$ cat src/rtl/ivector_arbiter.sv
// Two-requester round-robin front end for one IVector say/heard pair; a tag FIFO routes replies back in issue order.
// Optional per-requester forward counters (stat0/stat1) are built when IVECTOR_ARB_STATS_EN is defined.
module ivector_arbiter #(
    parameter int TAG_DEPTH = 4
) (
    input  logic        CLK,
    input  logic        nRST,
    input  logic        req0_say__ENA,
    input  logic [95:0] req0_say_v,
    output logic        req0_say__RDY,
    input  logic        req1_say__ENA,
    input  logic [95:0] req1_say_v,
    output logic        req1_say__RDY,
    output logic        out_say__ENA,
    output logic [95:0] out_say_v,
    input  logic        out_say__RDY,
    input  logic        ind_heard__ENA,
    input  logic [95:0] ind_heard_v,
    output logic        ind_heard__RDY,
    output logic        ind0_heard__ENA,
    output logic [95:0] ind0_heard_v,
    input  logic        ind0_heard__RDY,
    output logic        ind1_heard__ENA,
    output logic [95:0] ind1_heard_v,
    input  logic        ind1_heard__RDY
`ifdef IVECTOR_ARB_STATS_EN
    ,
    output logic [31:0] stat0,
    output logic [31:0] stat1
`endif
);
    localparam int PTR_W = $clog2(TAG_DEPTH);
    localparam int CNT_W = $clog2(TAG_DEPTH + 1);
    localparam logic [CNT_W-1:0] TAG_FULL = CNT_W'(TAG_DEPTH);

    logic [1:0]       buf_valid_reg;
    logic [95:0]      buf_data_reg [2];
    logic             last_reg;
    logic             tag_mem_reg [TAG_DEPTH];
    logic [PTR_W-1:0] wr_ptr_reg;
    logic [PTR_W-1:0] rd_ptr_reg;
    logic [CNT_W-1:0] tag_count_reg;

    logic [1:0]  say_ena;
    logic [1:0]  say_rdy;
    logic [1:0]  say_xfer;
    logic [95:0] say_data [2];
    logic        sel;
    logic        fwd;
    logic        head;
    logic        heard_rdy;
    logic        heard_xfer;

    assign say_ena     = {req1_say__ENA, req0_say__ENA};
    assign say_data[0] = req0_say_v;
    assign say_data[1] = req1_say_v;

    // On a tie the requester that did not win last time goes next.
    assign sel  = (&buf_valid_reg) ? ~last_reg : buf_valid_reg[1];
    assign fwd  = nRST && (|buf_valid_reg) && out_say__RDY && (tag_count_reg != TAG_FULL);
    assign head = tag_mem_reg[rd_ptr_reg];

    assign heard_rdy  = nRST && (tag_count_reg != '0) && (head ? ind1_heard__RDY : ind0_heard__RDY);
    assign heard_xfer = ind_heard__ENA && heard_rdy;

    generate
        for (genvar gi = 0; gi < 2; gi++) begin : g_buf
            assign say_rdy[gi]  = nRST && (!buf_valid_reg[gi] || (fwd && (sel == 1'(gi))));
            assign say_xfer[gi] = say_ena[gi] && say_rdy[gi];

            // A refill in the same cycle as a forward keeps the buffer valid.
            always_ff @(posedge CLK) begin
                if (!nRST) begin
                    buf_valid_reg[gi] <= 1'b0;
                end else if (say_xfer[gi]) begin
                    buf_valid_reg[gi] <= 1'b1;
                    buf_data_reg[gi]  <= say_data[gi];
                end else if (fwd && (sel == 1'(gi))) begin
                    buf_valid_reg[gi] <= 1'b0;
                end
            end
        end
    endgenerate

    always_ff @(posedge CLK) begin
        if (fwd) begin
            tag_mem_reg[wr_ptr_reg] <= sel;
        end
    end

    always_ff @(posedge CLK) begin
        if (!nRST) begin
            wr_ptr_reg    <= '0;
            rd_ptr_reg    <= '0;
            tag_count_reg <= '0;
            last_reg      <= 1'b1;
        end else begin
            if (fwd) begin
                wr_ptr_reg <= wr_ptr_reg + PTR_W'(1);
                last_reg   <= sel;
            end
            if (heard_xfer) begin
                rd_ptr_reg <= rd_ptr_reg + PTR_W'(1);
            end
            case ({fwd, heard_xfer})
                2'b10:   tag_count_reg <= tag_count_reg + CNT_W'(1);
                2'b01:   tag_count_reg <= tag_count_reg - CNT_W'(1);
                default: tag_count_reg <= tag_count_reg;
            endcase
        end
    end

    assign req0_say__RDY   = say_rdy[0];
    assign req1_say__RDY   = say_rdy[1];
    assign out_say__ENA    = fwd;
    assign out_say_v       = nRST ? buf_data_reg[sel] : '0;
    assign ind_heard__RDY  = heard_rdy;
    assign ind0_heard__ENA = nRST && ind_heard__ENA && !head;
    assign ind1_heard__ENA = nRST && ind_heard__ENA && head;
    assign ind0_heard_v    = nRST ? ind_heard_v : '0;
    assign ind1_heard_v    = nRST ? ind_heard_v : '0;

`ifdef IVECTOR_ARB_STATS_EN
    logic [31:0] stat_reg [2];

    generate
        for (genvar gi = 0; gi < 2; gi++) begin : g_stat
            always_ff @(posedge CLK) begin
                if (!nRST) begin
                    stat_reg[gi] <= '0;
                end else if (fwd && (sel == 1'(gi))) begin
                    stat_reg[gi] <= stat_reg[gi] + 32'd1;
                end
            end
        end
    endgenerate

    assign stat0 = nRST ? stat_reg[0] : '0;
    assign stat1 = nRST ? stat_reg[1] : '0;
`endif

endmodule

$ cat config.mk
export PLATFORM = ihp-sg13g2
export DESIGN_NAME = ivector_arbiter
export DESIGN_NICKNAME = d
export VERILOG_FILES = /design/src/rtl/ivector_arbiter.sv
export SDC_FILE = /design/constraint.sdc
export NUM_CORES = 1
export LEC_CHECK = 0
export BUFFER_PORTS_ARGS = -buffer_cell sg13g2_buf_2
export CAP_MARGIN = 20
export CORE_ASPECT_RATIO = 1.25
export CORE_MARGIN = 25
export CORE_UTILIZATION = 38
export CTS_BUF_LIST = sg13g2_buf_4
export CTS_CLUSTER_DIAMETER = 60
export DETAILED_ROUTE_END_ITERATION = 12
export PLACE_DENSITY = 0.69
export SYNTH_ARGS = -nofsm -noshare
export SYNTH_HDL_FRONTEND = slang
export SYNTH_SLANG_ARGS = --single-unit
$ cat constraint.sdc
create_clock -name CLK -period 1.9 [get_ports CLK]
set_input_delay 0.19 -clock CLK [delete_from_list [all_inputs] [get_ports CLK]]
set_output_delay 0.19 -clock CLK [all_outputs]
set_load 0.02 [all_outputs]
==> impl_results.md, run 1 <==
* Status: finished, final reports clean
* Critical path class: reg2out
* Count of cell types in the netlist at 26
* Die Y at 302 um
* Largest area contributor in the netlist: dfrbpq_1
* Hold Path Class: in2reg
* CP max FO at 8
* Root cell of the clock tree: buf_4
* #FFs+latches synth at 208
* Vias in the first global route at 10,600
* Sequential share of the synthesized area at 0.528
* Mapped Area at 19,300 um^2
* Num tapcells at 0
* H-tree Lvls at 2
* Vias/cell at 5.28
* Clock Tree Buf Depth at 3
* CORE AREA at 50,200 um^2
* Compound-cell area share of the yosys netlist at 0.0542
* Slew Viols, Final at 0
* Final setup violation count at 0
* Routability congestion estimate at 0.725
* Yosys top cell area share at 0.528
* DRT Pass-1 Iters at 4
* Row cnt at 66
* CTS tree: done
* Crit path DAT at 1.57 ns
* Via count at 10,500
* Overall global routing resource usage at 0.110
* FILL cells at 2,583
* Fin nets at 2,284
* Antenna Cells at 0
* Antenna violations before repair at 0
* Static leakage at 1560 nW
* Routed WL at 70,300 um
* Post-synthesis mux area share at 0.188
* XOR/XNOR Fraction of Synth Area at 0.00226
* Die W at 252 um
* Max Clk Rate at 569 MHz
* Relative slew slack at 0.886
* Routed length per instance at 35.2 um
* Worst Tran Pin Value at 0.286 ns
* CP required at 1.71 ns
* Worst Setup Start Kind: flop
* Largest family of logic cells by synthesized area: multiplexers
* Minimum clock period at 1.76 ns
* Io pins at 590
* Warnings, synthesis at 1
* Synthesized area per cell at 18.8 um^2
* Die area at 76,000 um^2
* Setup tns final at 0 ns
* Share of the cycle needed by the critical path after routing at 0.925
* CTS Buf Count at 32
* Ratio of cells with drive above 1 in the final layout at 0.330
* Pin count of the biggest net entering global routing at 9
* Fin Hold WS at 0.200 ns
* Max FFs per register at 192
* Leading post-synthesis cells by cell area: dfrbpq_1 53%, mux2_1 19%, nand2_1 7.5%
* Area after DPL at 25,300 um^2
* Main synth FF type: dfrbpq_1
* Grt total ovfl at 0
* Routed Antenna Nets at 0
* Port Buffers at 589
* VDD IR-drop max at 6410 uV
* Max-fanout violation count at 0
* Simple-Gate Fraction of Synth Area at 0.135
* Crit end category: output port
* Area grow syn2layout at 50.6%
* Hpwl dp at 55,900 um
* Clk slew on worst S/H paths at 0.06 ns
* Syn Inst Count at 1,027
* CTS sink cnt at 208
* Power Density at 383 nW/um^2
* First DRT Iteration DRCs at 683
* Count of final hold-check violations at 0
* Max Cap Violations at 0
* Skew-Pair Late Insertion Delay at 0.37 ns
* Worst Clk Skew at 0.0174 ns
* DRC at 0
* First-pass GRT wire length at 91,000 um
* Initial core utilization at 0.385
* Finished Cell Area at 29,100 um^2
-- per-stage QoR --
| step | utilization | total power, mW | setup WS, ns | std cells |
|---|---|---|---|---|
| final | 0.580 | 11.1 | 0.143 | 1994 |
| after global routing | 0.580 | 11.6 | -0.0301 | 1994 |
| after CTS | 0.563 | 11.1 | 0.00860 | 1946 |
| after detailed placement | 0.504 | 9.25 | 0.108 | 1759 |
| after global placement | 0.504 | 9.20 | 0.145 | 1759 |
| after floorplan | - | 8.39 | 0.658 | 1234 |
-- area by class of cell --
type | instances | area (um^2) | share of cell area
Inverter | 8 | 43.5 | 0.00150
Clock buffer | 33 | 479 | 0.0165
Clock inverter | 7 | 39.9 | 0.00137
Sequential cell | 208 | 10200 | 0.350
Tie cell | 208 | 1510 | 0.0519
Timing Repair Buffer | 886 | 9500 | 0.326
Multi-Input combinational cell | 644 | 7330 | 0.252
-- cell usage after synthesis (5+ instances only) --
cell      instances
nand2_1         199
buf_1           141
mux2_1          198
nor2_1           12
inv_1             8
buf_8             7
and2_1          102
a21oi_1         105
buf_16           10
o21ai_1           8
nand3_1           5
buf_4             6
dfrbpq_1        208
-- report_power, final --
part	total (mW)	switching (mW)	internal, mW
Combinational	2.39	1.15	1.24
Clock	1.65	0.996	0.654
Sequential	7.10	0.278	6.82
-- cells by family after synthesis --
| kind of cell | after synthesis |
|---|---|
| buf+inv | 174 |
| xor+xnor | 3 |
| flops | 208 |
| simple gates | 327 |
| mux | 199 |
| compound gates | 115 |
| other cells | 1 |
-- routing by layer --
metal / wire length [um] / track usage / vias up
Metal5: 0 / 0 / -
Metal4: 4710 / 0.0132 / 0
Metal3: 30400 / 0.167 / 387
Metal2: 35200 / 0.271 / 4954
Metal1: - / - / 5184
-- critical path, cell delays in order, from the launching register on --
cell      delay (ns)
dfrbpq_2        0.21
nand2_1         0.07
nand2_1         0.07
buf_4           0.13
buf_4           0.12
buf_1           0.11
buf_2           0.15
nand2_1         0.09
a21oi_1         0.12
buf_2           0.14
-- repair_timing --
item | 4_1_cts | 5_1_grt
resized for setup | 6 | 16
endpoints found under the hold margin | 147 | 47
setup buffers | 0 | 1
endpoints found under the setup margin | 25 | 132
hold buffers | 147 | 47
pin swaps | 0 | 1
-- final timing paths --
check / start / slack, ns / depth (start not counted) / end
max: buf_valid_reg[0] / 0.14 / 9 / out_say_v[2]
min: out_say__RDY / 0.20 / 5 / tag_count_reg[0]
max reg2reg: tag_count_reg[0] / 0.18 / 8 / buf_data_reg[1][57]
min reg2reg: tag_mem_reg[1] / 0.30 / 2 / tag_mem_reg[1]
-- layout by cell type (no fill, tap or decap) --
master | netlist | final
buf_1 | 141 | 71
and2_1 | 102 | 101
buf_8 | 7 | 9
and2_2 | 0 | 1
nand3b_1 | 1 | 1
dfrbpq_2 | 0 | 1
o21ai_1 | 8 | 8
nand3_1 | 5 | 5
nand4_1 | 1 | 1
xor2_1 | 1 | 1
buf_4 | 6 | 42
nand2_2 | 0 | 1
nand2_1 | 199 | 198
a21oi_1 | 105 | 105
or2_2 | 1 | 1
inv_1 | 8 | 14
dlygate4sd3_1 | 0 | 194
buf_2 | 2 | 603
nor2_1 | 12 | 12
mux4_1 | 1 | 1
mux2_1 | 198 | 198
nor3_1 | 2 | 2
tiehi | 1 | 208
xnor2_1 | 2 | 2
nor4_1 | 1 | 1
or2_1 | 1 | 1
a22oi_1 | 2 | 2
inv_2 | 0 | 1
dfrbpq_1 | 208 | 207
and3_1 | 2 | 2
No activity file was read; power rests on OpenSTA's default activity.
==> run 2: changes to the inputs <==
--- a/config.mk
+++ b/config.mk
@@ -16,2 +16,3 @@
 export PLACE_DENSITY = 0.69
+export SKIP_CTS_REPAIR_TIMING = 1
 export SYNTH_ARGS = -nofsm -noshare
--- a/constraint.sdc
+++ b/constraint.sdc
@@ -3,2 +3,2 @@
 set_output_delay 0.19 -clock CLK [all_outputs]
-set_load 0.02 [all_outputs]
+set_load 0.05 [all_outputs]
==> run 2 against run 1 <==
  * Maximum frequency down 0.75%
  * Die area did not move
  * Clock power up 15%
  * Via count is 0.92% higher
  * Core utilization is 0.90 points higher
  * Routed wire length rose by 0.56%
  * Clock skew about the same
  * Clock-buffer cell count increased by 8
  * Total power grew 7.5%
  * Sequential share of layout area fell by 0.54 points
  * Sequential power about the same
==> impl_results.md, run 2 (synthesis results as in run 1) <==
* CP startpoint: buf_valid_reg[0]
* Minimum clock period at 1.77 ns
* Crit path DAT at 1.58 ns
* Die Y at 302 um
* Critical path class: reg2out
* H-tree Lvls at 3
* Routed wl Metal3 at 30,700 um
* Switching portion of total power at 0.251
* CTS Buf Count at 38
* Ratio of cells with drive above 1 in the final layout at 0.341
* Power Density at 406 nW/um^2
* Worst Clk Skew at 0.0171 ns
* Relative slew slack at 0.888
* Row cnt at 66
* Leading cell type in the layout, fill and taps excluded: buf_2
* Fin util at 0.589
* Die area at 76,000 um^2
* Sequential share of power at 0.593
* Final setup violation count at 0
* Worst setup path end: out_say_v[10]
* Skew-Pair Late Insertion Delay at 0.38 ns
* Fin nets at 2,298
* Routed wl Metal4 at 5010 um
* Area grow syn2layout at 53.0%
* Antenna violations before repair at 0
* Max FFs per register at 192
* Port Buffers at 589
* Count of final hold-check violations at 0
* First-pass GRT wire length at 85,200 um
* First DRT Iteration DRCs at 786
* VDD IR-drop max at 17,400 uV
* Routed WL at 70,700 um
* Vias in the first global route at 9,727
* Clock Tree Buf Depth at 3
* CP max FO at 8
* Fin Hold WS at 0.200 ns
* Routed length per instance at 35.1 um
* Die W at 252 um
* DRT Pass-1 Iters at 4
* Vias/cell at 5.28
* Max Clk Rate at 565 MHz
* Setup tns final at 0 ns
* CTS tree: done
* Root cell of the clock tree: buf_4
* P_sw at 3.01 mW
* Static leakage at 1550 nW
* Pin count of the biggest net entering global routing at 9
* Overall global routing resource usage at 0.105
* Hpwl dp at 56,500 um
* Max Cap Violations at 0
* DRC at 0
* RR Startpoint: tag_count_reg[0]
* Crit end category: output port
* Routed Antenna Nets at 0
* Routability congestion estimate at 0.741
* Wire length on Metal2 at 35,000 um
* Reg-to-reg slack, setup at 0.15 ns
* Num tapcells at 0
* Worst Setup Start Kind: flop
* Grt total ovfl at 0
* Slew Viols, Final at 0
* CORE AREA at 50,200 um^2
* Antenna Cells at 0
* Clk slew on worst S/H paths at 0.05 ns
* FILL cells at 2,550
* Clock share of power at 0.158
* Worst Tran Pin Value at 0.281 ns
* R2R depth at 8
* Combinational Power Share at 0.249
* Area after DPL at 25,300 um^2
* Io pins at 590
* Hold Path Class: in2reg
* Share of the cycle needed by the critical path after routing at 0.932
* CP required at 1.71 ns
* Initial core utilization at 0.385
* Overall power at 12.0 mW
* Internal at 8.97 mW
* Max-fanout violation count at 0
* CTS sink cnt at 208
* Worst reg2reg endpoint: buf_data_reg[0][83]
* Status: finished, final reports clean
* Finished Cell Area at 29,500 um^2
* Commonest cells after routing, fill and taps aside: 592 x buf_2, 208 x dfrbpq_1, 208 x tiehi
* Via count at 10,600
[run 2: cell count changes in the layout (fill, tap and decap cells not counted), sizes merged]
cell / delta
buf: +15
dlygate4sd3: +1
inv: +2
[run 2: how the worst min path moves through the flow]
stage,slack (ns),depth (start not counted),from,endpoint
after floorplan,0.26,2,tag_mem_reg[1],tag_mem_reg[1]
after global placement,0.28,2,tag_mem_reg[1],tag_mem_reg[1]
after detailed placement,0.29,2,tag_mem_reg[1],tag_mem_reg[1]
after CTS,-0.03,2,req0_say_v[11],buf_data_reg[0][11]
after global routing,0.17,5,out_say__RDY,tag_count_reg[0]
final,0.20,5,out_say__RDY,tag_count_reg[0]
[run 2: layout make-up]
cell class              count  area [um^2]  area share
inverters                   8         43.5     0.00147
repair buffers            894         9770       0.331
clock buffers              41          595      0.0201
multi-input cells         644         7350       0.249
tie cells                 208         1510      0.0511
flip-flops and latches    208        10200       0.345
clock inverters             9         81.6     0.00276
[run 2: power groups by stage]
stage	Sequential [mW]	Combinational, mW	Clock, mW
after global routing	7.16	3.16	2.11
after global placement	7.16	2.57	0
final	7.10	2.98	1.90
after CTS	7.10	2.61	1.93
after detailed placement	7.19	2.60	0
after floorplan	7.07	1.83	0
[run 2: metrics by stage]
step,cells,setup WS [ns]
2_1_floorplan,1234,0.499
3_3_place_gp,1767,0.266
3_5_place_dp,1767,0.203
4_1_cts,1817,-0.155
5_1_grt,2012,-0.0361
6_report,2012,0.130
[run 2: metal layers]
metal / global-route usage / up-vias / part of all wire
Metal3: 0.161 / 414 / 0.43
Metal4: 0.0141 / 6 / 0.071
Metal1: - / 5231 / -
Metal5: 0 / - / 0.000042
Metal2: 0.254 / 4971 / 0.49
[run 2: worst max-delay path, cell delays in order, from the launching register on]
cell and delay, ns:
dfrbpq_1 0.23, nand2_2 0.08, nand2_2 0.06, buf_8 0.09, buf_2 0.13, buf_2 0.13
buf_4 0.12, nand2_1 0.06, a21oi_1 0.11, buf_2 0.19
==> run 3: changes to the inputs <==
Settings changed: ABC_AREA from default to 1, PLACE_DENSITY 0.69 to 0.68.
==> run 3 against run 2 <==
  * Synthesized cell count grew 21%
  * Routed wire length is 7.2% lower
  * Via count grew 6.3%
==> impl_results.md, run 3 <==
* Count of final hold-check violations at 0
* Leading post-synthesis cells by cell area: dfrbpq_1 50%, mux2_1 8.5%, a21oi_1 6.2%
* Grt total ovfl at 0
* Routability congestion estimate at 0.684
* Place WS at 0.154 ns
* Clock Tree Buf Depth at 3
* Status: finished, final reports clean
* DRC at 0
* Max Clk Rate at 540 MHz
* Worst Clk Skew at 0.0258 ns
* Max FFs per register at 192
* Fin nets at 2,522
* Io pins at 590
* Count leader, synth: dfrbpq_1
* CP required at 1.71 ns
* XOR/XNOR Fraction of Synth Area at 0.000710
* Relative slew slack at 0.888
* Ratio of cells with drive above 1 in the final layout at 0.366
* Skew-Pair Late Insertion Delay at 0.40 ns
* Power Density at 388 nW/um^2
* R2R depth at 11
* Max Cap Violations at 0
* Vias in the first global route at 10,100
* Die W at 257 um
* Worst Setup Start Kind: flop
* Routed Antenna Nets at 0
* Hold Path End: buf_valid_reg[1]
* CTS Buf Count at 38
* Warnings, synthesis at 1
* Overall global routing resource usage at 0.0934
* Area grow syn2layout at 47.7%
* Port Buffers at 589
* Num tapcells at 0
* RR Startpoint: buf_valid_reg[1]
* Vias/cell at 5.05
* Commonest cells after routing, fill and taps aside: 607 x buf_2, 208 x dfrbpq_1, 208 x tiehi
* Worst reg2reg endpoint: buf_data_reg[0][12]
* CTS tree: done
* Die area at 79,600 um^2
* CORE AREA at 53,200 um^2
* Crit path DAT at 1.66 ns
* H-tree Lvls at 3
* Largest area contributor in the netlist: dfrbpq_1
* Reg-to-reg slack, setup at 0.32 ns
* RSZ-0062 raised after global routing: yes
* Initial core utilization at 0.385
* Commonest cells in the netlist: 208 x dfrbpq_1, 202 x inv_1, 140 x a21oi_1, 140 x buf_1, 121 x nand2_1
* CP max FO at 8
* Antenna Cells at 0
* Routed length per instance at 29.3 um
* First DRT Iteration DRCs at 708
* First-pass GRT wire length at 81,500 um
* Compound-cell area share of the yosys netlist at 0.150
* Main synth FF type: dfrbpq_1
* CTS sink cnt at 208
* Sequential share of the synthesized area at 0.498
* Critical path class: reg2out
* Row cnt at 68
* Antenna violations before repair at 0
* Simple-Gate Fraction of Synth Area at 0.109
* Crit end category: output port
* Via count at 11,300
* Syn Inst Count at 1,244
* Final setup violation count at 0
* Largest family of logic cells by synthesized area: buffers and inverters
* Count of cell types in the netlist at 25
* #FFs+latches synth at 208
* Pin count of the biggest net entering global routing at 9
* Root cell of the clock tree: buf_4
* Synthesized area per cell at 16.4 um^2
* Slew Viols, Final at 0
* Leading cell type in the layout, fill and taps excluded: buf_2
* Fin Hold WS at 0.0233 ns
* VDD IR-drop max at 9940 uV
* Max-fanout violation count at 0
* Hpwl dp at 52,700 um
* Hold Path Class: in2reg
* Yosys top cell area share at 0.498
* Routed WL at 65,600 um
* Setup ws final at 0.0497 ns
* Die Y at 309 um
* HP Start: req1_say__ENA
* Post-synthesis mux area share at 0.0852
* Static leakage at 1680 nW
* Placed cell count at 1,990
* Clk slew on worst S/H paths at 0.06 ns
* Minimum clock period at 1.85 ns
* DRT Pass-1 Iters at 5
* FILL cells at 2,850
* Worst Tran Pin Value at 0.280 ns
* Share of the cycle needed by the critical path after routing at 0.974
* Post-route insts no fill at 2,235
* WHS Path Cells at 3
* Mapped Area at 20,400 um^2
[run 3: cell count changes after synthesis, sizes merged, moves of 3 or more]
cell,previous run,this run
a21oi,105,201
nand3,5,8
nor3,2,10
o21ai,8,100
inv,8,204
buf,166,175
mux2,198,96
nor2,12,109
nand2,199,125
and2,102,2
[run 3: layer usage]
metal	vias to the layer above	global-route usage	wire length [um]	part of all wire
Metal1	5780	-	-	-
Metal2	5057	0.234	33400	0.51
Metal3	451	0.148	28500	0.43
Metal4	4	0.000439	3600	0.055
Metal5	-	0	31	0.00047
[run 3: layout make-up]
type,instances,area (um^2),area share
Clock buffer,41,595,0.0197
Clock inverter,8,78.0,0.00258
Inverter,204,1140,0.0376
Multi-Input combinational cell,656,7070,0.234
Sequential cell,208,10200,0.338
Tie cell,208,1510,0.0500
Timing Repair Buffer,910,9610,0.318
[run 3: through the flow]
stage | util | instance area, um^2 | power (mW) | TNS, ns
after floorplan | - | 21900 | 8.76 | 0
after global placement | 0.493 | 26200 | 9.53 | 0
after detailed placement | 0.493 | 26200 | 9.58 | 0
after CTS | 0.506 | 26900 | 11.4 | -2.11
after global routing | 0.568 | 30200 | 12.2 | -0.147
final | 0.568 | 30200 | 11.7 | 0
[run 3: worst max-delay path, stage by stage, from the launching register on]
cell	delay, ns
dfrbpq_1	0.21
nand2_1	0.07
nand2_2	0.10
buf_8	0.12
buf_2	0.13
buf_1	0.11
buf_2	0.14
o21ai_1	0.10
a21oi_1	0.12
buf_2	0.18
[run 3: where the power goes]
group	internal, mW	switching [mW]
clock network	0.833	1.07
registers	6.70	0.218
logic	1.12	1.77
[run 3: cell families (layout without fill, tap and decap cells)]
| family | after synthesis | in the layout |
|---|---|---|
| mux | 96 | 96 |
| buf+inv | 379 | 1163 |
| xor+xnor | 1 | 1 |
| flops | 208 | 208 |
| simple gates | 258 | 258 |
| other cells | 1 | 208 |
| compound gates | 301 | 301 |
[run 3: worst max path at each step]
stage                      from  slack [ns]             endpoint
5_1_grt        buf_valid_reg[0]       -0.09         out_say_v[1]
2_1_floorplan              nRST        0.46  buf_data_reg[1][55]
3_5_place_dp               nRST        0.15      ind1_heard_v[0]
4_1_cts        buf_valid_reg[0]       -0.23        out_say_v[32]
3_3_place_gp               nRST        0.21      ind1_heard_v[0]
6_report       buf_valid_reg[0]        0.05         out_say_v[1]
